==> src/rtl/uart_alici_tampon_pkg.sv <==
// Shared constants for the UART receive FIFO slice.
package uart_alici_tampon_pkg;

   localparam logic HIGH = 1'b1;
   localparam logic LOW  = 1'b0;

endpackage

==> src/rtl/fifo_bellek.sv <==
// Register-array storage for the receive FIFO: one synchronous write port,
// one asynchronous read port, contents are not reset.
module fifo_bellek #(
   parameter int DERINLIK       = 16,
   parameter int VERI_GENISLIGI = 8
) (
   input  logic                        clk_i,
   input  logic                        yaz_en_i,
   input  logic [$clog2(DERINLIK)-1:0] yaz_adr_i,
   input  logic [VERI_GENISLIGI-1:0]   yaz_veri_i,
   input  logic [$clog2(DERINLIK)-1:0] oku_adr_i,
   output logic [VERI_GENISLIGI-1:0]   oku_veri_o
);

   logic [VERI_GENISLIGI-1:0] mem [DERINLIK];

   always_ff @(posedge clk_i) begin
      if (yaz_en_i) mem[yaz_adr_i] <= yaz_veri_i;
   end

   assign oku_veri_o = mem[oku_adr_i];

endmodule

==> src/rtl/uart_alici_tampon.sv <==
// First-word-fall-through receive FIFO behind the UART receiver.
// Optional threshold outputs are built when UART_ALICI_TAMPON_ESIK_EN is defined.
module uart_alici_tampon
   import uart_alici_tampon_pkg::*;
#(
   parameter int DERINLIK       = 16,
   parameter int VERI_GENISLIGI = 8
`ifdef UART_ALICI_TAMPON_ESIK_EN
   ,parameter int ESIK          = 8
`endif
) (
   input  logic                      clk_i,
   input  logic                      rst_i,
   input  logic [VERI_GENISLIGI-1:0] alinan_veri_i,
   input  logic                      alinan_gecerli_i,
   output logic [VERI_GENISLIGI-1:0] veri_o,
   output logic                      gecerli_o,
   input  logic                      hazir_i,
   output logic                      bos_o,
   output logic                      dolu_o,
   output logic                      tasma_o,
   input  logic                      tasma_temizle_i,
   input  logic                      bosalt_i
`ifdef UART_ALICI_TAMPON_ESIK_EN
   ,output logic [$clog2(DERINLIK):0] doluluk_o,
   output logic                      esik_o
`endif
);

   localparam int AW = $clog2(DERINLIK);
   localparam int CW = AW + 1;

   logic [AW-1:0]             yaz_ptr, oku_ptr;
   logic [CW-1:0]             sayac;
   logic                      tasma_q;
   logic [VERI_GENISLIGI-1:0] oku_veri;
   logic                      push, pop, dusur;

   assign bos_o     = (sayac == '0);
   assign dolu_o    = (sayac == CW'(DERINLIK));
   assign gecerli_o = !bos_o;
   assign tasma_o   = tasma_q;
   assign veri_o    = bos_o ? '0 : oku_veri;

   // A full FIFO still accepts a byte when the head leaves in the same cycle.
   assign pop   = gecerli_o && hazir_i;
   assign push  = alinan_gecerli_i && (!dolu_o || pop);
   assign dusur = alinan_gecerli_i && dolu_o && !pop && !bosalt_i;

   always_ff @(posedge clk_i or posedge rst_i) begin
      if (rst_i) begin
         yaz_ptr <= '0;
         oku_ptr <= '0;
         sayac   <= '0;
      end else if (bosalt_i) begin
         yaz_ptr <= '0;
         oku_ptr <= '0;
         sayac   <= '0;
      end else begin
         if (push) yaz_ptr <= yaz_ptr + AW'(1);
         if (pop)  oku_ptr <= oku_ptr + AW'(1);
         if (push && !pop)      sayac <= sayac + CW'(1);
         else if (pop && !push) sayac <= sayac - CW'(1);
      end
   end

   // Set beats clear when a drop and a clear request coincide.
   always_ff @(posedge clk_i or posedge rst_i) begin
      if (rst_i)                tasma_q <= LOW;
      else if (dusur)           tasma_q <= HIGH;
      else if (tasma_temizle_i) tasma_q <= LOW;
   end

   fifo_bellek #(
      .DERINLIK       (DERINLIK),
      .VERI_GENISLIGI (VERI_GENISLIGI)
   ) u_bellek (
      .clk_i      (clk_i),
      .yaz_en_i   (push && !bosalt_i),
      .yaz_adr_i  (yaz_ptr),
      .yaz_veri_i (alinan_veri_i),
      .oku_adr_i  (oku_ptr),
      .oku_veri_o (oku_veri)
   );

`ifdef UART_ALICI_TAMPON_ESIK_EN
   assign doluluk_o = sayac;
   assign esik_o    = (sayac >= CW'(ESIK));
`endif

endmodule

==> config.mk <==
export PLATFORM = ihp-sg13g2
export DESIGN_NAME = uart_alici_tampon
export DESIGN_NICKNAME = d
export VERILOG_FILES = /design/src/rtl/uart_alici_tampon_pkg.sv /design/src/rtl/fifo_bellek.sv /design/src/rtl/uart_alici_tampon.sv
export SDC_FILE = /design/constraint.sdc
export NUM_CORES = 1
export LEC_CHECK = 0
export BUFFER_PORTS_ARGS = -buffer_cell sg13g2_buf_2
export CORE_ASPECT_RATIO = 2
export CORE_MARGIN = 20
export CORE_UTILIZATION = 45
export DETAILED_ROUTE_END_ITERATION = 16
export GPL_ROUTABILITY_DRIVEN = 0
export PLACE_DENSITY_LB_ADDON = 0.15
export SYNTH_ARGS = -nofsm -noshare
export SYNTH_HDL_FRONTEND = slang
export SYNTH_SLANG_ARGS = --single-unit
==> constraint.sdc <==
create_clock -name clk_i -period 2.98 [get_ports clk_i]
set_input_delay 0.447 -clock clk_i [delete_from_list [all_inputs] [get_ports clk_i]]
set_output_delay 0.447 -clock clk_i [all_outputs]
set_load 0.03 [all_outputs]
**After elaboration in Yosys (flattened, before gate mapping)**

Memories as Yosys holds them, arrays and structs flattened.
Index checks and enable logic that the tools add are counted.
Widths: inputs -> output; s select.

- Register bits after elaboration: 14
- Bits in writable memories: 128
- Bits of input ports: 14
- Output and inout bits: 12
- Word-level logic and storage cells: 41
- Memories kept: 1

Memory list:

| memory | words | bits a word | read ports | clocked after memory_dff | wr ports | RTL line | source |
|---|---|---|---|---|---|---|---|
| u_bellek.mem | 16 | 8 | 1 | 0 | 1 | fifo_bellek.sv:15 | `logic [VERI_GENISLIGI-1:0] mem [DERINLIK];` |

- $add $sub $neg: 4
- Equal/unequal tests: 1
- Multiplexer cells: 12
- Reduce and logical (&&, ||, !) cells: 19

Operator list:

| kind | number |
|---|---|
| $mux 4 | 4 |
| $mux 5 | 3 |
| $add 4x1->4 const B | 2 |
| $logic_and 1x1->1 | 8 |
| $mux 8 | 1 |
| $reduce_bool 2->1 | 3 |
| $add 5x1->5 const B | 1 |
| $eq 5x5->1 const B | 1 |
| $logic_not 1->1 | 5 |
| $logic_not 5->1 | 1 |
| $sub 5x1->5 const B | 1 |
| $mux 1 | 4 |
| $reduce_bool 3->1 | 1 |
| $logic_or 1x1->1 | 1 |

**Logic depth before layout (Yosys ltp)**

Gate-level depths: netlist (run 1).

- Depth after elaboration: 10
- Gate-level depth with buffers: 7

**By module**

Synthesis (run 1) repeated with hierarchy kept, for this count alone.

- Cell total of the unflattened synthesis: 491
- Area total of the unflattened synthesis: 12,509.6 um^2

By module, submodules not included:

| module | times used | cells an instance | area an instance (um^2) | sequential area each (um^2) |
|---|---|---|---|---|
| fifo_bellek | 1 | 386 | 10,922.1 | 6,270.6 |
| uart_alici_tampon | 1 | 105 | 1,587.6 | 685.8 |

**Least setup slack after synthesis (run 1)**

Ideal clock, no wire load.

- Kind: flip-flop to output port
- Start point: reg oku_ptr[2]
- End point: out veri_o[1]
- Data arrival time: 1,052 ps
- Data required time: 2,533 ps
- Slack: 1,481 ps
- Cell stages (with the launch flop): 6
- Buffers on the path: 2
- Cell sequence: dfrbpq_1 buf_2 buf_2 mux4_1 a21oi_1 a221oi_1

- Longest elaborated chain between the ends: 2

Ends and longest elaborated chain:

| element | RTL line | source |
|---|---|---|
| start, declared | uart_alici_tampon.sv:33 | `logic [AW-1:0] yaz_ptr, oku_ptr;` |
| start signal, assigned | uart_alici_tampon.sv:61 | `if (pop) oku_ptr <= oku_ptr + AW'(1);` |
| $mem_v2 16x8 | n/a |  |
| $mux 8 | uart_alici_tampon.sv:43 | `assign veri_o = bos_o ? '0 : oku_veri;` |
| end, declared | uart_alici_tampon.sv:16 | `output logic [VERI_GENISLIGI-1:0] veri_o,` |

Every way passes these cells.

**Worst setup path in the final report (run 1)**

- Start point: reg oku_ptr[0]
- End point: out veri_o[4]

Same word-level chain as after synthesis.

==> impl_metrics.tcl, run 1 <==
set metrics [dict create \
    taps 0 \
    use_metal4_pct 0.05153 \
    yosys_register_bits 142 \
    worst_ep_required_time_ns 2.53 \
    ir_worst_vdd_mv 6.178 \
    grt_pass1_vias 4707 \
    die_area_um2 44510 \
    viasPerCell 6.139 \
    whs_ns 0.2673 \
    path_max_fanout 8 \
    ff2ff_setup_slack_ns 1.28 \
    yosysUniqueCellTypes 36 \
    clkTransAtPathRegs_ns 0.03 \
    setup_tns_ns 0 \
    clock_path_buffers 3 \
    avgSynthCellArea_um2 25.06 \
    drv_fanout 1 \
    hold_class "primary input to flip-flop" \
    nets 713 \
    final-setup-viol-count 0 \
    antenna_found_initial 0 \
    rsz0062_at_grt "false" \
    synth_cells 513 \
    wire_per_inst_um 32.84 \
    hold_buffers 0 \
    p_leak_nw 900.5 \
    r2r_end "u_bellek.mem[14][5]" \
    violations "max-fanout violations" \
    drtPass1Iterations 4 \
    crit_type "flip-flop to primary output" \
    hold_viol_final 0 \
    ant_nets 0 \
    status "finished, violations left" \
    netlist_area_um2 12860 \
    metal2_usage_pct 20.26 \
    synth_ff_type "dfrbpq_1" \
    wl_mm 23.35 \
    post_cts_resized 0 \
    grt_busiest_layer "Metal2" \
    io_pins 26 \
    grt_max_degree 17 \
    drc 0 \
    diodes 0 \
    slew_violations 0 \
    drive_gt1_share_pct 12.10 \
    fin_worst_skew_ns 0.006957 \
    layout_commonest_cell "dfrbpq_1" \
    track_usage_pct 7.286 \
    ys_seq_area_share_pct 54.11 \
    cts_tree "built" \
    cp.arrival_ns 1.94 \
    endpoint "veri_o[4]" \
    dp_slack_ns 0.8487 \
    reg2regPathDepth 4 \
    clock_latency_ns 0.37 \
    drtIter0Drc 212 \
    clock_tree.root_cell "buf_8" \
    min_path_cells 2 \
    yosys_warnings 1 \
    powerDensity_nw_per_um2 392.1 \
    tightest_slew_ns 0.9311 \
    die_w_um 159.5 \
    htree_levels 5 \
    fin_crit_ns 2.382 \
    die_height_um 279.0 \
    cts.sinks 142 \
    hpwlAfterDp_mm 17.13 \
    numCtsBuffers 49 \
    io_buffers 25 \
    final_cell_mix "dfrbpq_1, mux2_1, tiehi" \
    max_cap_viol_count 0 \
    grt_pass1_wl_mm 35.16 \
    setup_ws_ns 0.5976 \
    overflow 0 \
    crit_path_end_kind "primary output" \
    fin_crit_sh_pct 79.95 \
    core_area_um2 27900 \
    metal3_usage_pct 10.11 \
    start_kind "flip-flop" \
    area_growth_pct 17.42 \
    critPathLaunch "oku_ptr[0]" \
    r2r_start "sayac[2]" \
    rows 62 \
    post-cts-setup-buffer-count 0 \
    vias 4365 \
    max_freq_ghz 0.4197 \
    max-slew-margin-rel_pct 62.87 \
    initial_core_util_pct 46.08 \
]
==> through the flow <==
step	std cells	utilization (%)	total power, W	cell area, um^2
finish	711	54.10	0.005918	15090
global route	711	54.10	0.006101	15090
CTS	711	54.10	0.005942	15090
detailed placement	648	48.44	0.003640	13510
global placement	648	48.44	0.003628	13510
floorplan	640	-	0.003495	13780
==> synthesized netlist by cell type (2+ instances only) <==
cell type / number / area (um^2)
buf_8: 19 / 448.2
nand2b_1: 8 / 72.58
or3_1: 2 / 25.40
buf_2: 12 / 108.9
and2_1: 5 / 45.36
nand3_1: 6 / 54.43
xnor2_1: 4 / 58.06
a21oi_2: 3 / 43.55
buf_1: 23 / 166.9
nor2b_2: 2 / 25.40
nor2_1: 15 / 108.9
a21oi_1: 15 / 136.1
buf_4: 5 / 72.58
mux2_1: 140 / 2540
o21ai_1: 15 / 136.1
nor3_1: 4 / 36.29
nand2_1: 14 / 101.6
nor2b_1: 9 / 81.65
mux4_1: 32 / 1219
nand4_1: 7 / 76.20
inv_1: 8 / 43.55
nor3_2: 2 / 32.66
or2_1: 3 / 27.22
a221oi_1: 5 / 72.58
dfrbpq_1: 142 / 6956
and3_1: 3 / 38.10
==> state kept, by name, indices dropped and copies added (netlist names) <==
name,cells
u_bellek.mem,128
oku_ptr,4
sayac,5
tasma_o,1
yaz_ptr,4
==> power by group <==
part | internal, W | switching (W)
registers | 0.00281 | 0.0000794
clock network | 0.00160 | 0.000695
logic | 0.000387 | 0.000338
==> final cells by class <==
class | count | area, um^2
tie cells | 128 | 929.0
inverters | 9 | 54.43
clock inverters | 14 | 76.20
fillers | 1460 | 12800
multi-input cells | 302 | 5040
clock buffers | 49 | 1504
flip-flops and latches | 142 | 6956
repair buffers | 67 | 533.4
==> worst max-delay path, cell delays in order, from the launching register on <==
cell and delay, ns:
dfrbpq_1 0.39, buf_1 0.44, mux4_1 0.32, nand2b_1 0.09, o21ai_1 0.09, a21oi_1 0.11, buf_2 0.13
==> routing by layer <==
| layer | vias to the layer above | part of all wire (%) | wire [um] |
|---|---|---|---|
| Metal1 | 2257 | - | - |
| Metal2 | 2040 | 59 | 13700 |
| Metal3 | 66 | 40 | 9268 |
| Metal4 | 2 | 1.6 | 368 |
| Metal5 | - | 0.039 | 9 |
==> cells by family (layout without fill, tap and decap cells) <==
family                 count (synthesis)  after routing  synth area share (%)
buffers and inverters                 68            139                 6.620
AO/OA/AOI/OAI                         40             40                 3.204
other                                  1            128               0.05646
AND/OR/NAND/NOR                       86             86                 6.309
XOR/XNOR                               4              4                0.4517
flip-flops                           142            142                 54.11
multiplexers                         172            172                 29.24
==> worst min path at each step <==
stage	start	to	slack, ns
final	bosalt_i	yaz_ptr[0]	0.27
after global routing	bosalt_i	yaz_ptr[0]	0.24
after CTS	bosalt_i	yaz_ptr[0]	0.24
after detailed placement	u_bellek.mem[9][2]	u_bellek.mem[9][2]	0.31
after global placement	u_bellek.mem[4][1]	u_bellek.mem[4][1]	0.31
after floorplan	u_bellek.mem[4][0]	u_bellek.mem[4][0]	0.30
Power figures use the tool's default switching activity.
==> inputs of run 2 (changes only) <==
- ABC_AREA: default -> 1
- clock period: 2.98 -> 2.4 ns (I/O delays scaled with it)
==> impl_metrics.tcl, run 2 <==
set metrics [dict create \
    rows 61 \
    diodes 0 \
    crit_type "flip-flop to primary output" \
    clock_tree.root_cell "buf_8" \
    ant_nets 0 \
    drtIter0Drc 325 \
    die_area_um2 42910 \
    fin_crit_ns 2.202 \
    area_growth_pct 23.30 \
    violations "max-fanout violations" \
    drive_gt1_share_pct 11.78 \
    crit_path_end_kind "primary output" \
    synthTopCellsByCount "nand2_1, o21ai_1, dfrbpq_1" \
    netlist_area_um2 12280 \
    regArea_um2 6956 \
    tightest_slew_ns 0.2918 \
    wl_mm 26.88 \
    start_kind "flip-flop" \
    hold_viol_final 0 \
    viasPerCell 6.012 \
    rsz0062_at_grt "false" \
    wire_per_inst_um 26.61 \
    path_buf_inv 4 \
    antenna_found_initial 0 \
    layout.cells.non_filler 1010 \
    reg_top3 "u_bellek.mem x128, sayac x5" \
    cp.arrival_ns 1.84 \
    final_cell_mix "nand2_1, o21ai_1, dfrbpq_1" \
    wl_metal4_mm 1.762 \
    path_max_fanout 8 \
    ir_worst_vdd_mv 15.59 \
    max_cap_viol_count 0 \
    setup_tns_ns 0 \
    io_pins 26 \
    worst_ep_required_time_ns 2.04 \
    hpwlAfterDp_mm 20.64 \
    largest_reg_flops 128 \
    fin_crit_sh_pct 91.76 \
    max_stage_delay_ns 0.27 \
    crit_path_frequent_cell "buf_2" \
    cts.sinks 142 \
    wl_metal2_mm 15.64 \
    yosysTopAreaCell "dfrbpq_1" \
    drv_fanout 1 \
    hold_class "primary input to flip-flop" \
    die_w_um 156.8 \
    clkTransAtPathRegs_ns 0.03 \
    yosys_register_bits 142 \
    numCtsBuffers 49 \
    max_freq_ghz 0.4541 \
    max-slew-margin-rel_pct 88.36 \
    grt_pass1_vias 5779 \
    synth_ff_type "dfrbpq_1" \
    routed-wl-metal3_mm 9.479 \
    largest-register "u_bellek.mem" \
    grt_max_degree 17 \
    vias 6072 \
    synth_top_area_share_pct 56.65 \
    reg2regPathDepth 9 \
    cp_slowest_cell "dfrbpq_1" \
    dp_slack_ns 0.4802 \
    overflow 0 \
    avgSynthCellArea_um2 16.22 \
    hold_buffers 0 \
    ys_seq_area_share_pct 56.65 \
    multi_input_area_um2 4543 \
    initial_core_util_pct 45.66 \
    die_height_um 273.6 \
    yosys_warnings 1 \
    min_path_cells 2 \
    setup_ws_ns 0.1978 \
    clock_path_buffers 3 \
    powerDensity_nw_per_um2 484.3 \
    final-setup-viol-count 0 \
    htree_levels 5 \
    place_inst 941 \
    path_cells "inv_1 -> nor2_2 -> buf_2 -> buf_2 -> a22oi_1 -> nand3_1 -> a21oi_1 -> nor3_1 -> buf_2" \
    synth.most_common_cell "nand2_1" \
    layout_commonest_cell "nand2_1" \
    yosysUniqueCellTypes 28 \
    nets 1012 \
    status "finished, violations left" \
    core_area_um2 26890 \
    synth_area_leaders "dfrbpq_1, o21ai_1, nand2_1" \
    taps 0 \
    drtPass1Iterations 5 \
    synth_cells 757 \
    grt_pass1_wl_mm 40.63 \
    clock_latency_ns 0.37 \
    fill_cells 1514 \
    track_usage_pct 8.575 \
    slew_violations 0 \
    fin_worst_skew_ns 0.008297 \
    cts_tree "built" \
    crit_family "buffers and inverters" \
    drc 0 \
    path_depth 9 \
    io_buffers 25 \
    p_leak_nw 811.7 \
]
## run 2: cell count changes in the layout (fill, tap and decap cells not counted), sizes merged, moves of 6 or more
cell	before	now
nand4	7	1
a22oi	1	23
mux2	140	0
nor3	6	14
buf	116	158
nand3	6	36
inv	23	64
nand2	15	186
a21oi	18	55
nor2	16	26
o21ai	15	153
mux4	32	0
## run 2: worst paths after layout
path                                            to  slack [ns]                from
worst max-delay path                     veri_o[2]        0.20          oku_ptr[1]
worst min-delay path                       tasma_o        0.13     tasma_temizle_i
worst max register to register  u_bellek.mem[5][0]        0.84            sayac[0]
worst min register to register  u_bellek.mem[1][7]        0.29  u_bellek.mem[1][7]
max in group asynchronous               yaz_ptr[3]        1.73               rst_i
min in group asynchronous                 sayac[0]        0.36               rst_i
## run 2: repair_timing
action / in CTS / in global routing
setup buffers: 0 / 6
gates resized for setup: 0 / 4
hold endpoints to repair: 0 / 0
endpoints found under the setup margin: 0 / 6
## run 2: where the power goes
| group | internal [W] | switching (W) |
|---|---|---|
| sequential | 0.00352 | 0.000105 |
| combinational | 0.000292 | 0.000548 |
| clock | 0.00199 | 0.000875 |
## run 2: cell families after synthesis
logic type,after synthesis,synth area share (%)
AO/OA/AOI/OAI,235,17.90
XOR/XNOR,2,0.2364
buffers and inverters,96,6.354
flip-flops,142,56.65
other,1,0.05911
AND/OR/NAND/NOR,281,18.80
## run 2: through the flow
stage               util [%]  hold slack [ns]  area, um^2  total power (W)
global placement       50.21           0.2779       13500         0.004444
global route           56.30           0.1163       15140         0.007557
detailed placement     50.21           0.2806       13500         0.004468
floorplan                  -           0.2658       13200         0.004179
CTS                    56.09           0.1286       15080         0.007330
finish                 56.30           0.1294       15140         0.007333
## run 2: final cells by class
cell class	instances	area share, %
Timing Repair Buffer	109	5.584
Clock buffer	49	9.934
Inverter	50	1.893
Sequential cell	142	45.94
Tie cell	128	6.135
Multi-Input combinational cell	518	30.01
Clock inverter	14	0.5033
## run 2: routing by layer
| metal | part of all wire [%] | track usage [%] | up-vias |
|---|---|---|---|
| Metal1 | - | - | 3020 |
| Metal2 | 58 | 24.55 | 2834 |
| Metal3 | 35 | 10.63 | 218 |
| Metal4 | 6.6 | 0.5569 | 0 |
| Metal5 | 0 | 0 | - |
==> inputs of run 3 (changes only) <==
- CORE_UTILIZATION: 45 -> 61
- SKIP_LAST_GASP: default -> 1
==> impl_metrics.tcl, run 3 (same netlist as run 2, synthesis figures left out) <==
set metrics [dict create \
    io_pins 26 \
    cp.arrival_ns 1.84 \
    max-slew-margin-rel_pct 85.76 \
    path_cells "buf_1 -> nand2_1 -> inv_1 -> buf_1 -> buf_2 -> a22oi_1 -> nand3_1 -> nand3_1 -> a21oi_1 -> buf_2" \
    p_sw_share_pct 20.45 \
    die_area_um2 33770 \
    hold_buffers 0 \
    wl_mm 24.57 \
    grt_max_degree 17 \
    drive_gt1_share_pct 11.69 \
    taps 0 \
    layout_commonest_cell "nand2_1" \
    clkPwrFrac_pct 39.0 \
    fin_crit_ns 2.204 \
    clock_latency_ns 0.37 \
    fin_worst_skew_ns 0.007116 \
    diodes 0 \
    start_kind "flip-flop" \
    rsz0062_at_grt "false" \
    worstHoldStart "tasma_temizle_i" \
    power_w 0.007280 \
    slew_violations 0 \
    combPwrFrac_pct 11.1 \
    reg_top3 "u_bellek.mem x128, sayac x5" \
    cts.sinks 142 \
    ir_worst_vdd_mv 7.726 \
    largest-register "u_bellek.mem" \
    r2r_start "sayac[3]" \
    cts_tree "built" \
    antenna_found_initial 0 \
    clock_tree.root_cell "buf_8" \
    viasPerCell 6.096 \
    violations "max-fanout violations" \
    core_area_um2 19620 \
    drv_fanout 1 \
    status "finished, violations left" \
    p_leak_nw 380.5 \
    grt_pass1_vias 5801 \
    area_growth_pct 22.71 \
    vias 6102 \
    io_buffers 25 \
    drc 0 \
    crit_family "buffers and inverters" \
    crit_path_end_kind "primary output" \
    numCtsBuffers 49 \
    rows 52 \
    path_buf_inv 5 \
    drtIter0Drc 477 \
    max_cap_viol_count 0 \
    p_int_w 0.005791 \
    power_switching_w 0.001489 \
    drtPass1Iterations 5 \
    post-cts-setup-buffer-count 0 \
    hold_class "primary input to flip-flop" \
    fin_area_um2 15070 \
    final-setup-viol-count 0 \
    clkTransAtPathRegs_ns 0.03 \
    seq_power_share_pct 49.8 \
    hold_viol_final 0 \
    place_area_um2 13480 \
    die_height_um 240.7 \
    final_cell_mix "nand2_1, o21ai_1, dfrbpq_1" \
    grt_pass1_wl_mm 38.93 \
    worst_ep_required_time_ns 2.04 \
    initial_core_util_pct 62.57 \
    hpwlAfterDp_mm 18.81 \
    max_stage_delay_ns 0.19 \
    crit_type "flip-flop to primary output" \
    powerDensity_nw_per_um2 483.1 \
    die_w_um 140.3 \
    clock_path_buffers 3 \
    max_freq_ghz 0.4537 \
    ant_nets 0 \
    cp_slowest_cell "dfrbpq_1" \
    setup_tns_ns 0 \
    track_usage_pct 10.28 \
    critPathLaunch "oku_ptr[0]" \
    fin_crit_sh_pct 91.83 \
    wire_per_inst_um 24.55 \
    tightest_slew_ns 0.3570 \
    path_max_fanout 8 \
    nets 1003 \
    largest_reg_flops 128 \
    overflow 0 \
    htree_levels 5 \
]
==> run 3: stage by stage <==
stage / util [%] / setup slack, ns / cells / hold WS, ns
after floorplan: - / 0.9102 / 884 / 0.2658
after global placement: 68.69 / 0.5776 / 938 / 0.2793
after detailed placement: 68.69 / 0.5318 / 938 / 0.2823
after CTS: 76.75 / 0.09838 / 1001 / 0.1240
after global routing: 76.78 / 0.006128 / 1001 / 0.1279
final: 76.78 / 0.1961 / 1001 / 0.1467
==> run 3: cell type report <==
cell class              instances  area (um^2)
flip-flops and latches        142         6956
fillers                       859         4556
multi-input cells             518         4540
clock buffers                  49         1504
tie cells                     128        929.0
repair buffers                100        776.6
inverters                      50        286.7
clock inverters                14        76.20
==> run 3: worst paths after layout <==
path,to,slack [ns],depth (start not counted)
worst max register to register,u_bellek.mem[9][2],0.77,10
min in group asynchronous,sayac[1],0.38,2
worst min register to register,u_bellek.mem[3][5],0.29,2
max in group asynchronous,tasma_o,1.69,3
worst max-delay path,veri_o[1],0.20,10
worst min-delay path,tasma_o,0.15,2
==> run 3: what timing repair did <==
item / CTS / global route
hold endpoints to repair: 0 / 0
gates resized for setup: 0 / 3
setup endpoints to repair: 0 / 4
==> run 3: power groups by stage <==
| stage | Clock [W] | Combinational [W] | Sequential [W] |
|---|---|---|---|
| after floorplan | 0 | 0.000569 | 0.00361 |
| after global placement | 0 | 0.000763 | 0.00365 |
| after detailed placement | 0 | 0.000790 | 0.00365 |
| after CTS | 0.00285 | 0.000797 | 0.00363 |
| after global routing | 0.00297 | 0.000894 | 0.00364 |
| final | 0.00284 | 0.000811 | 0.00363 |
==> run 3: layer usage <==
| metal | wire length (um) | GRT usage (%) | up-vias | share of wire (%) |
|---|---|---|---|---|
| Metal2 | 14060 | 30.25 | 2802 | 57 |
| Metal1 | - | - | 3006 | - |
| Metal3 | 8460 | 12.12 | 294 | 34 |
| Metal5 | 0 | 0 | - | 0 |
| Metal4 | 2057 | 1.124 | 0 | 8.4 |
